File: src/rtl/fifo_arb_pkg.sv
// Shared types for the two-requester FIFO write arbiter.
// FSM state encoding and requester count.
package fifo_arb_pkg;

  localparam int NREQ = 2;

  typedef enum logic [1:0] {
    S_IDLE,
    S_ARB,
    S_XFER,
    S_GAP
  } state_t;

endpackage

File: src/rtl/fifo_arb_rr.sv
// Two-way round-robin picker, purely combinational.
// last_owner=1 means requester 1 was served last, so 0 wins a tie.
module fifo_arb_rr
  import fifo_arb_pkg::*;
(
  input  logic [NREQ-1:0] req,
  input  logic            last_owner,
  output logic [NREQ-1:0] winner
);

  logic both;
  logic only0;
  logic only1;

  assign both  = req[0] & req[1];
  assign only0 = req[0] & ~req[1];
  assign only1 = req[1] & ~req[0];

  // Pick one-hot winner; a tie goes to whoever was not served last.
  always_comb begin
    winner = '0;
    unique case (1'b1)
      both:    winner = last_owner ? 2'b01 : 2'b10;
      only0:   winner = 2'b01;
      only1:   winner = 2'b10;
      default: winner = '0;
    endcase
  end

endmodule

File: src/rtl/fifo_wr_arb.sv
// Burst arbiter feeding one FIFO write port from two requesters.
// Define FIFO_WR_ARB_FIXED_PRIO_EN to make requester 0 win every tie.
module fifo_wr_arb
  import fifo_arb_pkg::*;
#(
  parameter int DW    = 8,
  parameter int BURST = 16,
  parameter int GAP   = 1
) (
  input  logic            clk,
  input  logic            rst_n,
  input  logic [NREQ-1:0] req,
  input  logic [DW-1:0]   din0,
  input  logic [DW-1:0]   din1,
  input  logic            wrfull,
  output logic [NREQ-1:0] grant,
  output logic [NREQ-1:0] pop,
  output logic            wrreq,
  output logic [DW-1:0]   wrdata,
  output logic            burst_done,
  output logic            burst_abort
);

  localparam int CW = $clog2(BURST + 1);
  localparam logic [CW-1:0] LAST =
    CW'(BURST - 1);
  localparam logic [3:0] GAP_LAST =
    4'((GAP > 0) ? GAP - 1 : 0);

  state_t          state;
  logic [CW-1:0]   cnt;
  logic [3:0]      gap_cnt;
  logic            last_owner;
  logic [NREQ-1:0] winner;
  logic            xfer;
  logic            own_req;
  logic            ends;

`ifdef FIFO_WR_ARB_FIXED_PRIO_EN
  assign last_owner = 1'b1;
`else
  // Remember who finished the most recent burst.
  always_ff @(posedge clk or negedge rst_n) begin
    if (!rst_n) begin
      last_owner <= 1'b1;
    end else if (ends) begin
      last_owner <= grant[1];
    end
  end
`endif

  fifo_arb_rr u_rr (
    .req        (req),
    .last_owner (last_owner),
    .winner     (winner)
  );

  assign xfer        = (state == S_XFER);
  assign own_req     = |(grant & req);
  assign burst_abort = xfer & ~own_req;
  assign pop         = xfer
                     ? (grant & req & {NREQ{~wrfull}})
                     : '0;
  assign wrreq       = |pop;
  assign burst_done  = wrreq & (cnt == LAST);
  assign ends        = burst_done | burst_abort;

  // Steer the granted requester's data; zero when nobody owns the port.
  always_comb begin
    wrdata = '0;
    unique case (1'b1)
      grant[0]: wrdata = din0;
      grant[1]: wrdata = din1;
      default:  wrdata = '0;
    endcase
  end

  // Burst FSM with registered grant, word and gap counters.
  always_ff @(posedge clk or negedge rst_n) begin
    if (!rst_n) begin
      state   <= S_IDLE;
      grant   <= '0;
      cnt     <= '0;
      gap_cnt <= '0;
    end else begin
      unique case (state)
        S_IDLE: begin
          if (|req) state <= S_ARB;
        end
        S_ARB: begin
          cnt <= '0;
          if (|req) begin
            grant <= winner;
            state <= S_XFER;
          end else begin
            state <= S_IDLE;
          end
        end
        S_XFER: begin
          if (wrreq) cnt <= cnt + 1'b1;
          if (ends) begin
            grant   <= '0;
            gap_cnt <= '0;
            state   <= (GAP == 0) ? S_IDLE : S_GAP;
          end
        end
        S_GAP: begin
          if (gap_cnt == GAP_LAST) begin
            state <= S_IDLE;
          end else begin
            gap_cnt <= gap_cnt + 4'd1;
          end
        end
        default: state <= S_IDLE;
      endcase
    end
  end

endmodule

File: config.mk
export PLATFORM = ihp-sg13g2
export DESIGN_NAME = fifo_wr_arb
export DESIGN_NICKNAME = d
export VERILOG_FILES = /design/src/rtl/fifo_arb_pkg.sv /design/src/rtl/fifo_arb_rr.sv /design/src/rtl/fifo_wr_arb.sv
export SDC_FILE = /design/constraint.sdc
export NUM_CORES = 1
export LEC_CHECK = 0
export BUFFER_PORTS_ARGS = -buffer_cell sg13g2_buf_2
export CAP_MARGIN = 25
export CORE_AREA = 18 18 81 84
export DETAILED_ROUTE_END_ITERATION = 8
export DIE_AREA = 0 0 99 102
export GPL_TIMING_DRIVEN = 0
export PLACE_DENSITY = 0.73
export SLEW_MARGIN = 30
export SYNTH_ARGS = -nofsm -noshare
export SYNTH_HDL_FRONTEND = slang
export SYNTH_HIERARCHICAL = 1
export SYNTH_SLANG_ARGS = --single-unit
File: constraint.sdc
create_clock -name clk -period 2.5 [get_ports clk]
set_input_delay 0.375 -clock clk [delete_from_list [all_inputs] [get_ports clk]]
set_output_delay 0.375 -clock clk [all_outputs]
set_load 0.005 [all_outputs]
# ---- Yosys cells after proc, flatten, opt, wreduce, memory -nomap -nowiden
# Index checks and enable logic that the tools add are counted.
dict set report totals {
  ff_bits 14
  output_inout_bits 15
  word_cells 57
}
dict set report op_classes {
  reduce_logical 11
  n_addsub 2
  eq_ne 10
  n_mux 17
  bitwise_logic 12
}
# operator count
set ops {}
lappend ops {{$mux 2} 8}
lappend ops {{$pmux 8 s2} 1}
lappend ops {{$ne 2x2->1 const B} 5}
lappend ops {{$pmux 5 s2} 1}
lappend ops {{$reduce_and 3->1} 3}
lappend ops {{$mux 4} 2}
lappend ops {{$pmux 2 s4} 1}
lappend ops {{$pmux 4 s2} 1}
lappend ops {{$pmux 2 s3} 1}
lappend ops {{$reduce_or 2->1} 3}
lappend ops {{$add 5x1->5 const B} 1}
lappend ops {{$and 1x1->1} 5}
lappend ops {{$eq 5x4->1 const B} 1}
lappend ops {{$mux 5} 1}
lappend ops {{$add 4x1->4 const B} 1}
lappend ops {{$and 2x2->2} 2}
lappend ops {{$eq 2x2->1 const B} 2}
lappend ops {{$logic_not 4->1} 1}
lappend ops {{$not 1->1} 4}
lappend ops {{$pmux 2 s2} 1}
lappend ops {{$reduce_bool 2->1} 2}
lappend ops {{$eq 2x1->1 const B} 1}
lappend ops {{$logic_not 2->1} 1}
lappend ops {{$ne 2x1->1 const B} 1}
lappend ops {{2 further kinds} 2}

# ---- Logic depth before layout (Yosys ltp)
# Gate-level depths: netlist of run 1.
dict set report depth {
  ltp_word 8
  depth_mapped 5
}

# ---- By module
# The synthesis of run 1 kept the hierarchy.
# mod seq_area_each_um2 area_each_um2 cells_per_inst n_inst
set modules_own_cells {}
lappend modules_own_cells {fifo_wr_arb 685.8 1520.1 101 1}
lappend modules_own_cells {fifo_arb_rr 0.0 32.7 4 1}

# ---- Worst setup path before layout of run 1
# No wires, ideal clock.
dict set report synth_timing {
  path_kind {input to output}
  startpoint {in req[0]}
  endpoint {out burst_done}
  path_slack_ns 1.317
  cell_stages 4
  arrival_time_ns 0.808
  path_cell_list {a22oi_1 or3_2 inv_4 and2_2}
}
dict set report synth_between {
  elab_chain_len 5
}
# element line
set synth_lines {}
lappend synth_lines {{from (decl)} fifo_wr_arb.sv:12} ;# input logic [NREQ-1:0] req,
lappend synth_lines {{$and 2x2->2 (2 in series)} fifo_wr_arb.sv:62} ;# ? (grant & req & {NREQ{~wrfull}})
lappend synth_lines {{$mux 2} fifo_wr_arb.sv:62}
lappend synth_lines {{$reduce_or 2->1} fifo_wr_arb.sv:64} ;# assign wrreq = |pop;
lappend synth_lines {{net wrreq} fifo_wr_arb.sv:18} ;# output logic wrreq,
lappend synth_lines {{$and 1x1->1} fifo_wr_arb.sv:65} ;# assign burst_done = wrreq & (cnt == LAST);
lappend synth_lines {{to (decl)} fifo_wr_arb.sv:20} ;# output logic burst_done,
# The timed path passes the listed nets, and every way through them passes these cells.

# ---- Worst setup path in the final report of run 1
dict set report layout_timing {
  startpoint {reg state[0]}
  endpoint {out burst_done}
}
dict set report layout_between {
  elab_chain_len 4
}
# element line
set layout_lines {}
lappend layout_lines {{from (decl)} fifo_wr_arb.sv:30} ;# state_t state;
lappend layout_lines {{from (signal assigned)} fifo_wr_arb.sv:104} ;# state <= (GAP == 0) ? S_IDLE : S_GAP;
lappend layout_lines {{$eq 2x2->1} fifo_wr_arb.sv:58} ;# assign xfer = (state == S_XFER);
lappend layout_lines {{$mux 2} fifo_wr_arb.sv:62}
lappend layout_lines {{$reduce_or 2->1} fifo_wr_arb.sv:64}
lappend layout_lines {{$and 1x1->1} fifo_wr_arb.sv:65}
# No other way between the ends.

==> impl_metrics.prom, run 1 <==
# TYPE chip_impl_metric gauge
chip_impl_info{name="rsz_0062_raised_after_global_routing",value="no"} 1
chip_impl_metric{name="groute.usage.overall",unit="%"} 5.01
chip_impl_metric{name="design.final.nets",unit=""} 171
chip_impl_metric{name="finalClockSkew",unit="ps"} 4.32
chip_impl_metric{name="average_wire_length_per_cell_after_detail_routing",unit="um"} 22.8
chip_impl_metric{name="setup_tns",unit="ps"} 0
chip_impl_metric{name="synthesized_net_count",unit=""} 126
chip_impl_metric{name="clk_pin_slew",unit="ps"} 80
chip_impl_metric{name="drtAntennaViolNets",unit=""} 0
chip_impl_metric{name="filler_cell_count",unit=""} 244
chip_impl_metric{name="power.density",unit="nW/um^2"} 358
chip_impl_metric{name="post_cts_resize_count",unit=""} 0
chip_impl_info{name="synth_ff_type",value="dfrbpq_1"} 1
chip_impl_info{name="most-common-layout-cells",value="buf_2 (38), dfrbpq_1 (14), inv_1 (13)"} 1
chip_impl_metric{name="max-cap-violations",unit=""} 0
chip_impl_metric{name="netlist-cell-type-count",unit=""} 31
chip_impl_metric{name="starting_utilization_of_the_core_area",unit="%"} 38.7
chip_impl_metric{name="postPlaceCellArea",unit="um^2"} 1910
chip_impl_metric{name="die_width",unit="um"} 99
chip_impl_info{name="path_class",value="flip-flop to primary output"} 1
chip_impl_metric{name="postRouteWirelength",unit="mm"} 3.38
chip_impl_info{name="layout.cells.most_common",value="buf_2"} 1
chip_impl_metric{name="seq_power_share",unit="%"} 55.0
chip_impl_metric{name="hold_viol",unit=""} 0
chip_impl_metric{name="post_synth_instance_area",unit="um^2"} 1550
chip_impl_info{name="kind_of_path_behind_the_tightest_hold_check",value="flip-flop to flip-flop"} 1
chip_impl_metric{name="share_of_power_burned_in_the_clock_network",unit="%"} 10.0
chip_impl_metric{name="arrival_time_at_the_worst_endpoint",unit="ps"} 1020
chip_impl_metric{name="drc_errors",unit=""} 0
chip_impl_info{name="timing.critical_path.to_type",value="primary output"} 1
chip_impl_metric{name="yosysWarningCount",unit=""} 4
chip_impl_metric{name="antenna_found_initial",unit=""} 0
chip_impl_metric{name="cts_post_setup_buffers_inserted",unit=""} 0
chip_impl_metric{name="power.switching_fraction",unit="%"} 27.6
chip_impl_metric{name="globalRoute.totalOverflow",unit=""} 0
chip_impl_metric{name="drt-pass1-iter-count",unit=""} 4
chip_impl_metric{name="rows",unit=""} 17
chip_impl_metric{name="hpwl_after_detailed_placement",unit="mm"} 2.83
chip_impl_info{name="critPathLaunch",value="state[0]$_DFFE_PN0P_"} 1
chip_impl_info{name="hold_path.startpoint",value="gap_cnt[3]$_DFFE_PN0P_"} 1
chip_impl_metric{name="critPathMaxFanout",unit=""} 5
chip_impl_metric{name="power_switching",unit="W"} 0.000191
chip_impl_metric{name="flow.area_growth_from_synthesis",unit="%"} 24.5
chip_impl_metric{name="die_h",unit="um"} 102
chip_impl_metric{name="post-route-cell-area",unit="um^2"} 1930
chip_impl_metric{name="via_count",unit=""} 849
chip_impl_metric{name="die_area",unit="um^2"} 10100
chip_impl_metric{name="grt_first_pass_wirelength",unit="mm"} 5.59
chip_impl_metric{name="gp_routability_congestion",unit=""} 0.454
chip_impl_metric{name="first_global_vias",unit=""} 891
chip_impl_info{name="r2r_start",value="cnt[0]$_DFFE_PN0P_"} 1
chip_impl_metric{name="max_fanout_violation_count",unit=""} 0
chip_impl_metric{name="cts_hold_buffers",unit=""} 0
chip_impl_metric{name="largest_net_degree_at_the_start_of_global_routing",unit=""} 9
chip_impl_metric{name="post-route-period-util",unit="%"} 55.9
chip_impl_metric{name="clock_insertion_delay_at_the_later_pin_of_the_skew_report",unit="ps"} 180
chip_impl_metric{name="finalWorstSetupSlack",unit="ps"} 1100
chip_impl_metric{name="antenna_cells_inserted",unit=""} 0
chip_impl_metric{name="tightest_slew",unit="ps"} 227
chip_impl_metric{name="worstPathRequired",unit="ps"} 2120
chip_impl_metric{name="detailedPlace.worstSlack",unit="ps"} 1110
chip_impl_metric{name="tap-cell-count",unit=""} 0
chip_impl_metric{name="cts.sinks",unit=""} 14
chip_impl_metric{name="setup_violations",unit=""} 0
chip_impl_metric{name="fmax",unit="MHz"} 716
chip_impl_metric{name="post_synth_inst_count",unit=""} 105
chip_impl_metric{name="p_int",unit="W"} 0.000501
chip_impl_metric{name="synth-seq-area-share",unit="%"} 44.2
chip_impl_metric{name="finalMaxSlewViolations",unit=""} 0
chip_impl_metric{name="clk_path_buf_depth",unit=""} 2
chip_impl_info{name="worst_setup_path_start_kind",value="flip-flop"} 1
chip_impl_metric{name="pin_count",unit=""} 36
chip_impl_metric{name="cts_inserted_buffers",unit=""} 3
chip_impl_info{name="buffer_cell_driving_the_clock_tree_root",value="buf_2"} 1
chip_impl_metric{name="htree_levels",unit=""} 1
chip_impl_info{name="outcome",value="complete, no violations"} 1
chip_impl_metric{name="ys_seq_elements",unit=""} 14
chip_impl_metric{name="final_layout_size_suffix_gt1_share",unit="%"} 31.8
chip_impl_metric{name="dr.first_iter.drc_count",unit=""} 77
chip_impl_metric{name="post-route-min-period",unit="ps"} 1400
chip_impl_metric{name="relative_slew_slack",unit="%"} 91.0
chip_impl_metric{name="power.static_leakage",unit="nW"} 140
chip_impl_metric{name="syn-mean-instance-area",unit="um^2"} 14.8
chip_impl_metric{name="vias_per_cell",unit=""} 5.74
chip_impl_metric{name="port_buffers",unit=""} 35
chip_impl_metric{name="vdd.ir_drop.worst",unit="mV"} 6.95
chip_impl_info{name="cts_tree",value="done"} 1
chip_impl_metric{name="comb_power_share",unit="%"} 34.9
chip_impl_metric{name="placeableCoreArea",unit="um^2"} 4010
[kinds of logic after synthesis]
| logic type | Yosys count | synth area share (%) |
|---|---|---|
| buf+inv | 17 | 7.71 |
| xor+xnor | 2 | 1.87 |
| simple gates | 47 | 28.9 |
| flops | 14 | 44.2 |
| mux | 2 | 2.34 |
| compound gates | 23 | 15.1 |
[synthesized netlist by cell type (2+ instances only)]
| master | count | share of area (%) |
|---|---|---|
| xnor2_1 | 2 | 1.9 |
| a22oi_1 | 9 | 6.3 |
| or2_1 | 2 | 1.2 |
| nor2_1 | 5 | 2.3 |
| a21oi_1 | 3 | 1.8 |
| inv_1 | 13 | 4.6 |
| and2_1 | 2 | 1.2 |
| nand3_1 | 3 | 1.8 |
| nand2_1 | 12 | 5.6 |
| mux2_1 | 2 | 2.3 |
| dfrbpq_1 | 14 | 44 |
| buf_1 | 2 | 0.93 |
| nor2b_1 | 2 | 1.2 |
| and3_1 | 2 | 1.6 |
| nand2b_1 | 7 | 4.1 |
| nand3b_1 | 2 | 1.6 |
| o21ai_1 | 9 | 5.3 |
[routing by layer]
metal	wire length (um)	GRT usage, %
Metal5	0	0
Metal3	1170	6.80
Metal4	110	0
Metal2	2100	14.0
[sequential cells by signal, summed over array words and instances (netlist names)]
name	count
state	2
cnt	5
grant	2
last_owner	1
gap_cnt	4
[critical path, stage by stage, from the launching register on]
cell and delay [ps]:
dfrbpq_1 220, nand2b_2 160, or3_2 250, inv_4 40, and2_2 100, buf_2 70
[cell type report]
| cell class | count | area [um^2] | share of cell area [%] |
|---|---|---|---|
| multi-input combinational | 74 | 748 | 38.6 |
| sequential | 14 | 686 | 35.5 |
| timing repair buffer | 40 | 354 | 18.3 |
| inverter | 14 | 81.6 | 4.22 |
| buffer | 3 | 38.1 | 1.97 |
| clock buffer | 3 | 27.2 | 1.41 |
[power by group through the flow]
stage / logic, W / registers (W) / clock network, W
after floorplan: 0.000149 / 0.000382 / 0
after global placement: 0.000229 / 0.000386 / 0
after detailed placement: 0.000243 / 0.000388 / 0
after CTS: 0.000244 / 0.000381 / 0.0000712
after global routing: 0.000271 / 0.000386 / 0.0000783
final: 0.000242 / 0.000381 / 0.0000695
[final timing paths]
check                                               to  slack, ps  cells after the start
worst min register to register  gap_cnt[3]$_DFFE_PN0P_        330                      2
worst max register to register  last_owner$_DFFE_PN1P_       1470                      5
min in group asynchronous           cnt[1]$_DFFE_PN0P_        590                      2
max in group asynchronous       gap_cnt[3]$_DFFE_PN0P_       1610                      3
worst max-delay path                        burst_done       1100                      5
worst min-delay path            gap_cnt[3]$_DFFE_PN0P_        330                      2
[metrics by stage]
step	util, %	hold WS [ps]	power, W	cells
floorplan	-	291	0.000531	105
global placement	46.7	305	0.000615	140
detailed placement	47.6	313	0.000631	145
CTS	48.2	335	0.000697	148
global route	48.2	355	0.000735	148
finish	48.2	329	0.000692	148
Note: power is estimated with default switching activity, not from simulation.
==> run 2, diff against run 1 <==
--- a/config.mk
+++ b/config.mk
@@ -5,13 +5,14 @@
 export SDC_FILE = /design/constraint.sdc
 export NUM_CORES = 1
 export LEC_CHECK = 0
+export ABC_AREA = 1
 export BUFFER_PORTS_ARGS = -buffer_cell sg13g2_buf_2
 export CAP_MARGIN = 25
 export CORE_AREA = 18 18 81 84
 export DETAILED_ROUTE_END_ITERATION = 8
 export DIE_AREA = 0 0 99 102
 export GPL_TIMING_DRIVEN = 0
-export PLACE_DENSITY = 0.73
+export PLACE_DENSITY = 0.76
 export SLEW_MARGIN = 30
 export SYNTH_ARGS = -nofsm -noshare
 export SYNTH_HDL_FRONTEND = slang
==> constraint.sdc (replaced) <==
create_clock -name clk -period 1.4 [get_ports clk]
set_input_delay 0.21 -clock clk [delete_from_list [all_inputs] [get_ports clk]]
set_output_delay 0.21 -clock clk [all_outputs]
set_load 0.005 [all_outputs]
==> run 2 against run 1 <==
Against the previous run: global-route usage increased by 0.15 points; area after synthesis grew 6.1%; non-clock buffer count is 8 higher; setup slack worse by 1000 ps; sequential share of layout area shrank 2.3 points; synthesized cell count is 25% higher; via count is 18% higher; die area stayed put; clock skew fell by 1.2 ps; first-iteration DRC count is 2.6% lower; critical path type unchanged; largest cell class unchanged.
==> impl_metrics.prom, run 2 <==
# TYPE chip_impl_metric gauge
chip_impl_info{name="rsz_0062_raised_after_global_routing",value="no"} 1
chip_impl_metric{name="first_global_vias",unit=""} 933
chip_impl_metric{name="final_layout_size_suffix_gt1_share",unit="%"} 28.7
chip_impl_metric{name="hold_depth",unit=""} 2
chip_impl_metric{name="post_synth_inst_count",unit=""} 131
chip_impl_metric{name="metal3_length",unit="mm"} 1.35
chip_impl_metric{name="filler_cell_count",unit=""} 245
chip_impl_metric{name="layout.core_utilization",unit="%"} 52.0
chip_impl_metric{name="postPlaceCellArea",unit="um^2"} 2000
chip_impl_info{name="worst_setup_path_start_kind",value="flip-flop"} 1
chip_impl_metric{name="setup_tns",unit="ps"} 0
chip_impl_metric{name="synth-seq-area-share",unit="%"} 41.6
chip_impl_metric{name="clock_insertion_delay_at_the_later_pin_of_the_skew_report",unit="ps"} 170
chip_impl_info{name="critical_path.slowest_cell",value="dfrbpq_2"} 1
chip_impl_metric{name="synthesized_net_count",unit=""} 152
chip_impl_metric{name="post-route-min-period",unit="ps"} 1300
chip_impl_metric{name="arrival_time_at_the_worst_endpoint",unit="ps"} 1090
chip_impl_info{name="layout.cells.most_common",value="buf_2"} 1
chip_impl_info{name="path_class",value="flip-flop to primary output"} 1
chip_impl_info{name="top_layer_used",value="Metal4"} 1
chip_impl_metric{name="syn-mean-instance-area",unit="um^2"} 12.6
chip_impl_metric{name="gp_routability_congestion",unit=""} 0.477
chip_impl_metric{name="groute.usage.overall",unit="%"} 5.15
chip_impl_metric{name="vias_per_cell",unit=""} 5.52
chip_impl_metric{name="finalMaxSlewViolations",unit=""} 0
chip_impl_metric{name="htree_levels",unit=""} 1
chip_impl_metric{name="flow.area_growth_from_synthesis",unit="%"} 26.7
chip_impl_metric{name="placeableCoreArea",unit="um^2"} 4010
chip_impl_metric{name="via_count",unit=""} 1000
chip_impl_metric{name="cts_hold_buffers",unit=""} 0
chip_impl_metric{name="max_fanout_violation_count",unit=""} 0
chip_impl_info{name="synthTopCellsByCount",value="nand2_1 (32), inv_1 (21), dfrbpq_1 (14), o21ai_1 (14), nor2_1 (10)"} 1
chip_impl_metric{name="critPathMaxFanout",unit=""} 8
chip_impl_info{name="synthDominantAreaCellType",value="dfrbpq_1"} 1
chip_impl_metric{name="finalClockSkew",unit="ps"} 3.09
chip_impl_metric{name="post-route-period-util",unit="%"} 93.0
chip_impl_info{name="timing.critical_path.cells",value="inv_4 > nor2_2 > nand2_2 > nor2_2 > nand2_2 > buf_4 > buf_2 > inv_1 > buf_2"} 1
chip_impl_metric{name="die_h",unit="um"} 102
chip_impl_metric{name="average_wire_length_per_cell_after_detail_routing",unit="um"} 20.5
chip_impl_metric{name="drtAntennaViolNets",unit=""} 0
chip_impl_metric{name="max-cap-violations",unit=""} 0
chip_impl_info{name="synth_top_cells_by_area",value="dfrbpq_1 (42%), nand2_1 (14%), o21ai_1 (7.7%), inv_1 (6.9%), nand4_1 (4.6%)"} 1
chip_impl_metric{name="tightest_slew",unit="ps"} 241
chip_impl_info{name="outcome",value="complete, no violations"} 1
chip_impl_metric{name="pin_count",unit=""} 36
chip_impl_metric{name="ys_seq_elements",unit=""} 14
chip_impl_metric{name="largest_net_degree_at_the_start_of_global_routing",unit=""} 9
chip_impl_metric{name="timing.reg2reg.worst_path_depth",unit=""} 9
chip_impl_metric{name="fmax",unit="MHz"} 768
chip_impl_metric{name="hpwl_after_detailed_placement",unit="mm"} 3.07
chip_impl_metric{name="globalRoute.totalOverflow",unit=""} 0
chip_impl_metric{name="cts.sinks",unit=""} 14
chip_impl_metric{name="grt_first_pass_wirelength",unit="mm"} 5.81
chip_impl_info{name="top_register",value="cnt"} 1
chip_impl_info{name="most-common-layout-cells",value="buf_2 (39), nand2_1 (32), inv_1 (21)"} 1
chip_impl_metric{name="postRouteWirelength",unit="mm"} 3.71
chip_impl_info{name="synth_ff_type",value="dfrbpq_1"} 1
chip_impl_metric{name="metal4WireLength",unit="um"} 105
chip_impl_metric{name="rows",unit=""} 17
chip_impl_metric{name="netlist-cell-type-count",unit=""} 20
chip_impl_info{name="kind_of_path_behind_the_tightest_hold_check",value="flip-flop to flip-flop"} 1
chip_impl_metric{name="design.final.nets",unit=""} 204
chip_impl_metric{name="synth_top_area_share",unit="%"} 41.6
chip_impl_metric{name="yosysWarningCount",unit=""} 4
chip_impl_metric{name="tap-cell-count",unit=""} 0
chip_impl_metric{name="starting_utilization_of_the_core_area",unit="%"} 41.1
chip_impl_info{name="buffer_cell_driving_the_clock_tree_root",value="buf_2"} 1
chip_impl_metric{name="die_width",unit="um"} 99
chip_impl_metric{name="post_synth_instance_area",unit="um^2"} 1650
chip_impl_info{name="synth.most_common_cell",value="nand2_1"} 1
chip_impl_metric{name="hold_viol",unit=""} 0
chip_impl_info{name="cts_tree",value="done"} 1
chip_impl_metric{name="setup_violations",unit=""} 0
chip_impl_metric{name="cts_inserted_buffers",unit=""} 3
chip_impl_metric{name="metal2_length",unit="mm"} 2.25
chip_impl_info{name="biggestRegsByFlops",value="cnt x5, gap_cnt x4"} 1
chip_impl_metric{name="antenna_found_initial",unit=""} 0
chip_impl_metric{name="relative_slew_slack",unit="%"} 90.4
chip_impl_metric{name="drt-pass1-iter-count",unit=""} 4
chip_impl_metric{name="vdd.ir_drop.worst",unit="mV"} 6.38
chip_impl_metric{name="dr.first_iter.drc_count",unit=""} 75
chip_impl_metric{name="drc_errors",unit=""} 0
chip_impl_metric{name="worstPathRequired",unit="ps"} 1190
chip_impl_metric{name="power.static_leakage",unit="nW"} 130
chip_impl_info{name="timing.critical_path.to_type",value="primary output"} 1
chip_impl_metric{name="die_area",unit="um^2"} 10100
chip_impl_metric{name="clk_pin_slew",unit="ps"} 80
chip_impl_metric{name="post-route-cell-area",unit="um^2"} 2090
chip_impl_metric{name="largest_register_ff_count",unit=""} 5
chip_impl_metric{name="power.density",unit="nW/um^2"} 702
chip_impl_metric{name="antenna_cells_inserted",unit=""} 0
chip_impl_metric{name="port_buffers",unit=""} 35
chip_impl_metric{name="clk_path_buf_depth",unit=""} 2
chip_impl_metric{name="max_stage_delay",unit="ps"} 230
run 2: changes by cell type in the layout (fill, tap and decap cells not counted), moves of 5 or more:
cell	before	now
o21ai_1	9	14
nand2_1	12	32
buf_1	7	12
nor2_1	5	10
nand4_1	1	7
nand2b_1	7	2
inv_1	13	21
a22oi_1	9	0
run 2: cell type report:
cell class / count / area (um^2) / area share (%)
Buffer: 4 / 50.8 / 2.43
Clock buffer: 3 / 27.2 / 1.30
Inverter: 23 / 136 / 6.52
Multi-Input combinational cell: 90 / 775 / 37.1
Sequential cell: 14 / 691 / 33.1
Timing Repair Buffer: 47 / 406 / 19.5
run 2: power breakdown:
part	switching [W]	internal [W]	total (W)
sequential	0.0000556	0.000710	0.000766
combinational	0.000323	0.000253	0.000577
clock	0.0000791	0.0000433	0.000122
run 2: path summary, 6_finish.rpt:
path	end	startpoint	slack, ps
max	burst_done	state[1]$_DFFE_PN0P_	100
min	cnt[2]$_DFFE_PN0P_	cnt[2]$_DFFE_PN0P_	320
max reg2reg	last_owner$_DFFE_PN1P_	state[1]$_DFFE_PN0P_	330
min reg2reg	cnt[2]$_DFFE_PN0P_	cnt[2]$_DFFE_PN0P_	320
max in group asynchronous	gap_cnt[0]$_DFFE_PN0P_	rst_n	940
min in group asynchronous	grant[0]$_DFFE_PN0P_	rst_n	400
run 2: cells by family (layout without fill, tap and decap cells):
| logic type | Yosys count | after routing | synth area share (%) |
|---|---|---|---|
| AOI/OAI and AO/OA | 20 | 20 | 11.2 |
| xor gates and xnor gates | 1 | 1 | 0.881 |
| buffers and inverters | 27 | 77 | 11.3 |
| DFF | 14 | 14 | 41.6 |
| and+or+nand+nor | 69 | 69 | 34.9 |
run 2: stage by stage:
| step | total power (W) | setup slack, ps | hold WS, ps | cells |
|---|---|---|---|---|
| after floorplan | 0.00111 | 489 | 272 | 131 |
| after global placement | 0.00129 | 311 | 285 | 166 |
| after detailed placement | 0.00133 | 140 | 297 | 171 |
| after CTS | 0.00145 | 23.1 | 323 | 174 |
| after global routing | 0.00157 | 4.79 | 338 | 181 |
| final | 0.00146 | 97.9 | 322 | 181 |
run 2: routing by layer:
metal,GRT usage (%),vias up
Metal5,0,-
Metal4,0,0
Metal3,7.17,32
Metal2,14.2,437
Metal1,-,531
run 2: repair_timing:
item / CTS / global route
pin swaps: 0 / 3
setup buffers: 0 / 7
cloned: 0 / 0
endpoints found under the setup margin: 1 / 2
resized for setup: 2 / 2
run 2: critical path, delay by kind of cell (launching register included):
family                 cells  cell delay [ps]
DFF                        1              230
buffers and inverters      5              360
and+or+nand+nor            4              330
==> run 3, diff against run 2 <==
--- a/config.mk
+++ b/config.mk
@@ -12,9 +12,8 @@
 export DETAILED_ROUTE_END_ITERATION = 8
 export DIE_AREA = 0 0 99 102
 export GPL_TIMING_DRIVEN = 0
-export PLACE_DENSITY = 0.76
+export PLACE_DENSITY = 0.74
 export SLEW_MARGIN = 30
 export SYNTH_ARGS = -nofsm -noshare
 export SYNTH_HDL_FRONTEND = slang
-export SYNTH_HIERARCHICAL = 1
 export SYNTH_SLANG_ARGS = --single-unit
==> run 3 against run 2 <==
Against the previous run: area after synthesis is 3.1% lower; critical path depth is 2 lower; largest power group unchanged; power is 13% lower; fmax is 3.1% higher; clock skew is 1.3 ps lower; synthesized cell count is 3.8% lower; die area stayed put; utilization is 1.8 points lower; register-to-register slack worse by 120 ps; global-route usage is 0.35 points lower.
==> impl_metrics.prom, run 3 <==
# TYPE chip_impl_metric gauge
chip_impl_info{name="outcome",value="complete, no violations"} 1
chip_impl_metric{name="cts.sinks",unit=""} 14
chip_impl_info{name="cts_tree",value="done"} 1
chip_impl_info{name="critical_path.slowest_cell",value="dfrbpq_1"} 1
chip_impl_metric{name="placeableCoreArea",unit="um^2"} 4010
chip_impl_metric{name="final_layout_size_suffix_gt1_share",unit="%"} 27.6
chip_impl_metric{name="power.static_leakage",unit="nW"} 132
chip_impl_metric{name="vdd.ir_drop.worst",unit="mV"} 5.22
chip_impl_metric{name="arrival_time_at_the_worst_endpoint",unit="ps"} 1050
chip_impl_metric{name="htree_levels",unit=""} 1
chip_impl_info{name="critPathLaunch",value="state[1]$_DFFE_PN0P_"} 1
chip_impl_metric{name="synthesized_net_count",unit=""} 147
chip_impl_info{name="synth.most_common_cell",value="nand2_1"} 1
chip_impl_metric{name="largest_register_ff_count",unit=""} 5
chip_impl_info{name="buffer_cell_driving_the_clock_tree_root",value="buf_2"} 1
chip_impl_metric{name="port_buffers",unit=""} 35
chip_impl_info{name="layout.cells.most_common",value="buf_2"} 1
chip_impl_metric{name="worstPathRequired",unit="ps"} 1190
chip_impl_metric{name="fmax",unit="MHz"} 792
chip_impl_metric{name="drc_errors",unit=""} 0
chip_impl_metric{name="postPlaceCellArea",unit="um^2"} 1950
chip_impl_metric{name="power_switching",unit="W"} 0.000386
chip_impl_info{name="critical_path.reg2reg.endpoint",value="grant[1]$_DFFE_PN0P_"} 1
chip_impl_metric{name="tightest_slew",unit="ps"} 220
chip_impl_metric{name="metal2_length",unit="mm"} 2.13
chip_impl_metric{name="vias_per_cell",unit=""} 5.29
chip_impl_metric{name="hold_viol",unit=""} 0
chip_impl_metric{name="cts_hold_buffers",unit=""} 0
chip_impl_metric{name="power.density",unit="nW/um^2"} 636
chip_impl_metric{name="postRouteWirelength",unit="mm"} 3.43
chip_impl_metric{name="hold_depth",unit=""} 4
chip_impl_metric{name="netlist-cell-type-count",unit=""} 19
chip_impl_metric{name="syn-mean-instance-area",unit="um^2"} 12.7
chip_impl_metric{name="synth-seq-area-share",unit="%"} 43.0
chip_impl_info{name="crit_path_most_repeated_cell",value="nor2_2"} 1
chip_impl_metric{name="max_stage_delay",unit="ps"} 250
chip_impl_metric{name="seq_power_share",unit="%"} 55.3
chip_impl_metric{name="clk_path_buf_depth",unit=""} 2
chip_impl_metric{name="drt-pass1-iter-count",unit=""} 4
chip_impl_metric{name="critPathMaxFanout",unit=""} 5
chip_impl_metric{name="clock_insertion_delay_at_the_later_pin_of_the_skew_report",unit="ps"} 170
chip_impl_metric{name="metal4WireLength",unit="um"} 33
chip_impl_metric{name="timing.reg2reg.worst_path_depth",unit=""} 10
chip_impl_metric{name="reg2reg_slack",unit="ps"} 210
chip_impl_info{name="r2r_start",value="state[1]$_DFFE_PN0P_"} 1
chip_impl_info{name="biggestRegsByFlops",value="cnt x5, gap_cnt x4"} 1
chip_impl_metric{name="post_cts_resize_count",unit=""} 0
chip_impl_metric{name="drtAntennaViolNets",unit=""} 0
chip_impl_metric{name="pin_count",unit=""} 36
chip_impl_metric{name="metal3_length",unit="mm"} 1.27
chip_impl_metric{name="largest_net_degree_at_the_start_of_global_routing",unit=""} 9
chip_impl_metric{name="setup_violations",unit=""} 0
chip_impl_metric{name="power.switching_fraction",unit="%"} 30.2
chip_impl_metric{name="die_width",unit="um"} 99
chip_impl_metric{name="dr.first_iter.drc_count",unit=""} 87
chip_impl_metric{name="hpwl_after_detailed_placement",unit="mm"} 2.80
chip_impl_info{name="rsz_0062_raised_after_global_routing",value="no"} 1
chip_impl_metric{name="first_global_vias",unit=""} 923
chip_impl_metric{name="ys_seq_elements",unit=""} 14
chip_impl_metric{name="cts_inserted_buffers",unit=""} 3
chip_impl_info{name="worst_setup_path_start_kind",value="flip-flop"} 1
chip_impl_info{name="synthTopCellsByCount",value="nand2_1 (28), inv_1 (22), dfrbpq_1 (14)"} 1
chip_impl_metric{name="globalRoute.totalOverflow",unit=""} 0
chip_impl_metric{name="finalClockSkew",unit="ps"} 1.82
chip_impl_metric{name="setup_tns",unit="ps"} 0
chip_impl_metric{name="die_area",unit="um^2"} 10100
chip_impl_info{name="crit_end",value="burst_done"} 1
chip_impl_metric{name="flow.area_growth_from_synthesis",unit="%"} 26.1
chip_impl_metric{name="gp_routability_congestion",unit=""} 0.456
chip_impl_info{name="synth_ff_type",value="dfrbpq_1"} 1
chip_impl_metric{name="finalHoldWorstSlack",unit="ps"} 291
chip_impl_metric{name="synth_top_area_share",unit="%"} 43.0
chip_impl_metric{name="groute.usage.overall",unit="%"} 4.80
chip_impl_info{name="synthDominantAreaCellType",value="dfrbpq_1"} 1
chip_impl_metric{name="die_h",unit="um"} 102
chip_impl_metric{name="antenna_found_initial",unit=""} 0
chip_impl_metric{name="post_synth_instance_area",unit="um^2"} 1600
chip_impl_metric{name="relative_slew_slack",unit="%"} 91.2
chip_impl_metric{name="multi_input_area",unit="um^2"} 758
chip_impl_info{name="kind_of_path_behind_the_tightest_hold_check",value="primary input to flip-flop"} 1
chip_impl_metric{name="post-route-min-period",unit="ps"} 1260
chip_impl_metric{name="cts_post_setup_buffers_inserted",unit=""} 0
chip_impl_metric{name="yosysWarningCount",unit=""} 1
chip_impl_metric{name="grt_first_pass_wirelength",unit="mm"} 5.36
chip_impl_info{name="path_class",value="flip-flop to primary output"} 1
chip_impl_info{name="top_register",value="cnt"} 1
chip_impl_metric{name="detailedPlace.worstSlack",unit="ps"} 282
chip_impl_metric{name="tap-cell-count",unit=""} 0
chip_impl_metric{name="share_of_power_burned_in_the_clock_network",unit="%"} 9.3
chip_impl_info{name="timing.critical_path.cells",value="inv_4 > nor2_2 > nand2_2 > nor2_2 > nand3_1 > nor2_2 > buf_2"} 1
chip_impl_info{name="timing.critical_path.to_type",value="primary output"} 1
chip_impl_metric{name="finalMaxSlewViolations",unit=""} 0
chip_impl_metric{name="design.final.nets",unit=""} 197
chip_impl_metric{name="via_count",unit=""} 920
chip_impl_metric{name="final-instance-count-excl-fill",unit=""} 174
chip_impl_metric{name="clk_pin_slew",unit="ps"} 70
chip_impl_metric{name="starting_utilization_of_the_core_area",unit="%"} 39.8
chip_impl_metric{name="p_int",unit="W"} 0.000894
chip_impl_metric{name="finalWorstSetupSlack",unit="ps"} 137
chip_impl_metric{name="final-seq-area",unit="um^2"} 686
chip_impl_metric{name="post-route-cell-area",unit="um^2"} 2010
chip_impl_metric{name="antenna_cells_inserted",unit=""} 0
chip_impl_info{name="most-common-layout-cells",value="buf_2 (38), nand2_1 (28), inv_1 (22)"} 1
chip_impl_metric{name="max-cap-violations",unit=""} 0
chip_impl_metric{name="placedCellCount",unit=""} 166
chip_impl_metric{name="rows",unit=""} 17
chip_impl_info{name="synth_top_cells_by_area",value="dfrbpq_1 (43%), nand2_1 (13%), inv_1 (7.5%), o21ai_1 (6.2%), nand3_1 (5.7%)"} 1
chip_impl_metric{name="post_synth_inst_count",unit=""} 126
chip_impl_metric{name="post-route-period-util",unit="%"} 90.2
chip_impl_metric{name="average_wire_length_per_cell_after_detail_routing",unit="um"} 19.7
chip_impl_metric{name="filler_cell_count",unit=""} 255
chip_impl_metric{name="comb_power_share",unit="%"} 35.4
chip_impl_metric{name="max_fanout_violation_count",unit=""} 0
-- run 3: through the flow --
stage | total power [W] | utilization (%)
2_1_floorplan | 0.000979 | -
3_5_place_dp | 0.00117 | 48.6
6_report | 0.00128 | 50.2
3_3_place_gp | 0.00114 | 47.7
4_1_cts | 0.00129 | 49.3
5_1_grt | 0.00137 | 50.2
-- run 3: final cells by class --
type                    count  area share, %
multi-input cells          86           37.7
plain buffers               2          0.721
clock buffers               3           1.35
flip-flops and latches     14           34.1
inverters                  24           6.85
repair buffers             45           19.4
-- run 3: cells by family (layout without fill, tap and decap cells) --
group                  after synthesis  after routing  share of synthesized area, %
AO/OA/AOI/OAI                       18             18                          10.5
XOR/XNOR                             1              1                         0.909
buffers and inverters               26             74                          9.55
flip-flops                          14             14                          43.0
AND/OR/NAND/NOR                     67             67                          36.1
-- run 3: metal layers --
layer / up-vias / global-route usage (%) / share of wire, %
Metal4: 0 / 0 / 0.96
Metal2: 402 / 12.6 / 62
Metal5: - / 0 / 0
Metal3: 10 / 7.10 / 37
Metal1: 508 / - / -
-- run 3: power groups by stage --
stage          Clock [W]  Sequential [W]  Combinational (W)
6_report        0.000120        0.000708           0.000453
5_1_grt         0.000140        0.000716           0.000515
4_1_cts         0.000128        0.000708           0.000451
3_5_place_dp           0        0.000721           0.000449
3_3_place_gp           0        0.000719           0.000424
2_1_floorplan          0        0.000712           0.000267
-- run 3: worst max-delay path, delay by kind of cell, from the launching register on --
kind,cells,cell delay [ps]
and+or+nand+nor,5,520
DFF,1,250
buffers and inverters,2,120
-- run 3: worst min-delay path by stage --
stage,startpoint,end
final,req[0],grant[0]$_DFFE_PN0P_
after global routing,req[0],grant[0]$_DFFE_PN0P_
after CTS,req[0],grant[0]$_DFFE_PN0P_
after detailed placement,cnt[2]$_DFFE_PN0P_,cnt[2]$_DFFE_PN0P_
after global placement,cnt[2]$_DFFE_PN0P_,cnt[2]$_DFFE_PN0P_
after floorplan,cnt[2]$_DFFE_PN0P_,cnt[2]$_DFFE_PN0P_
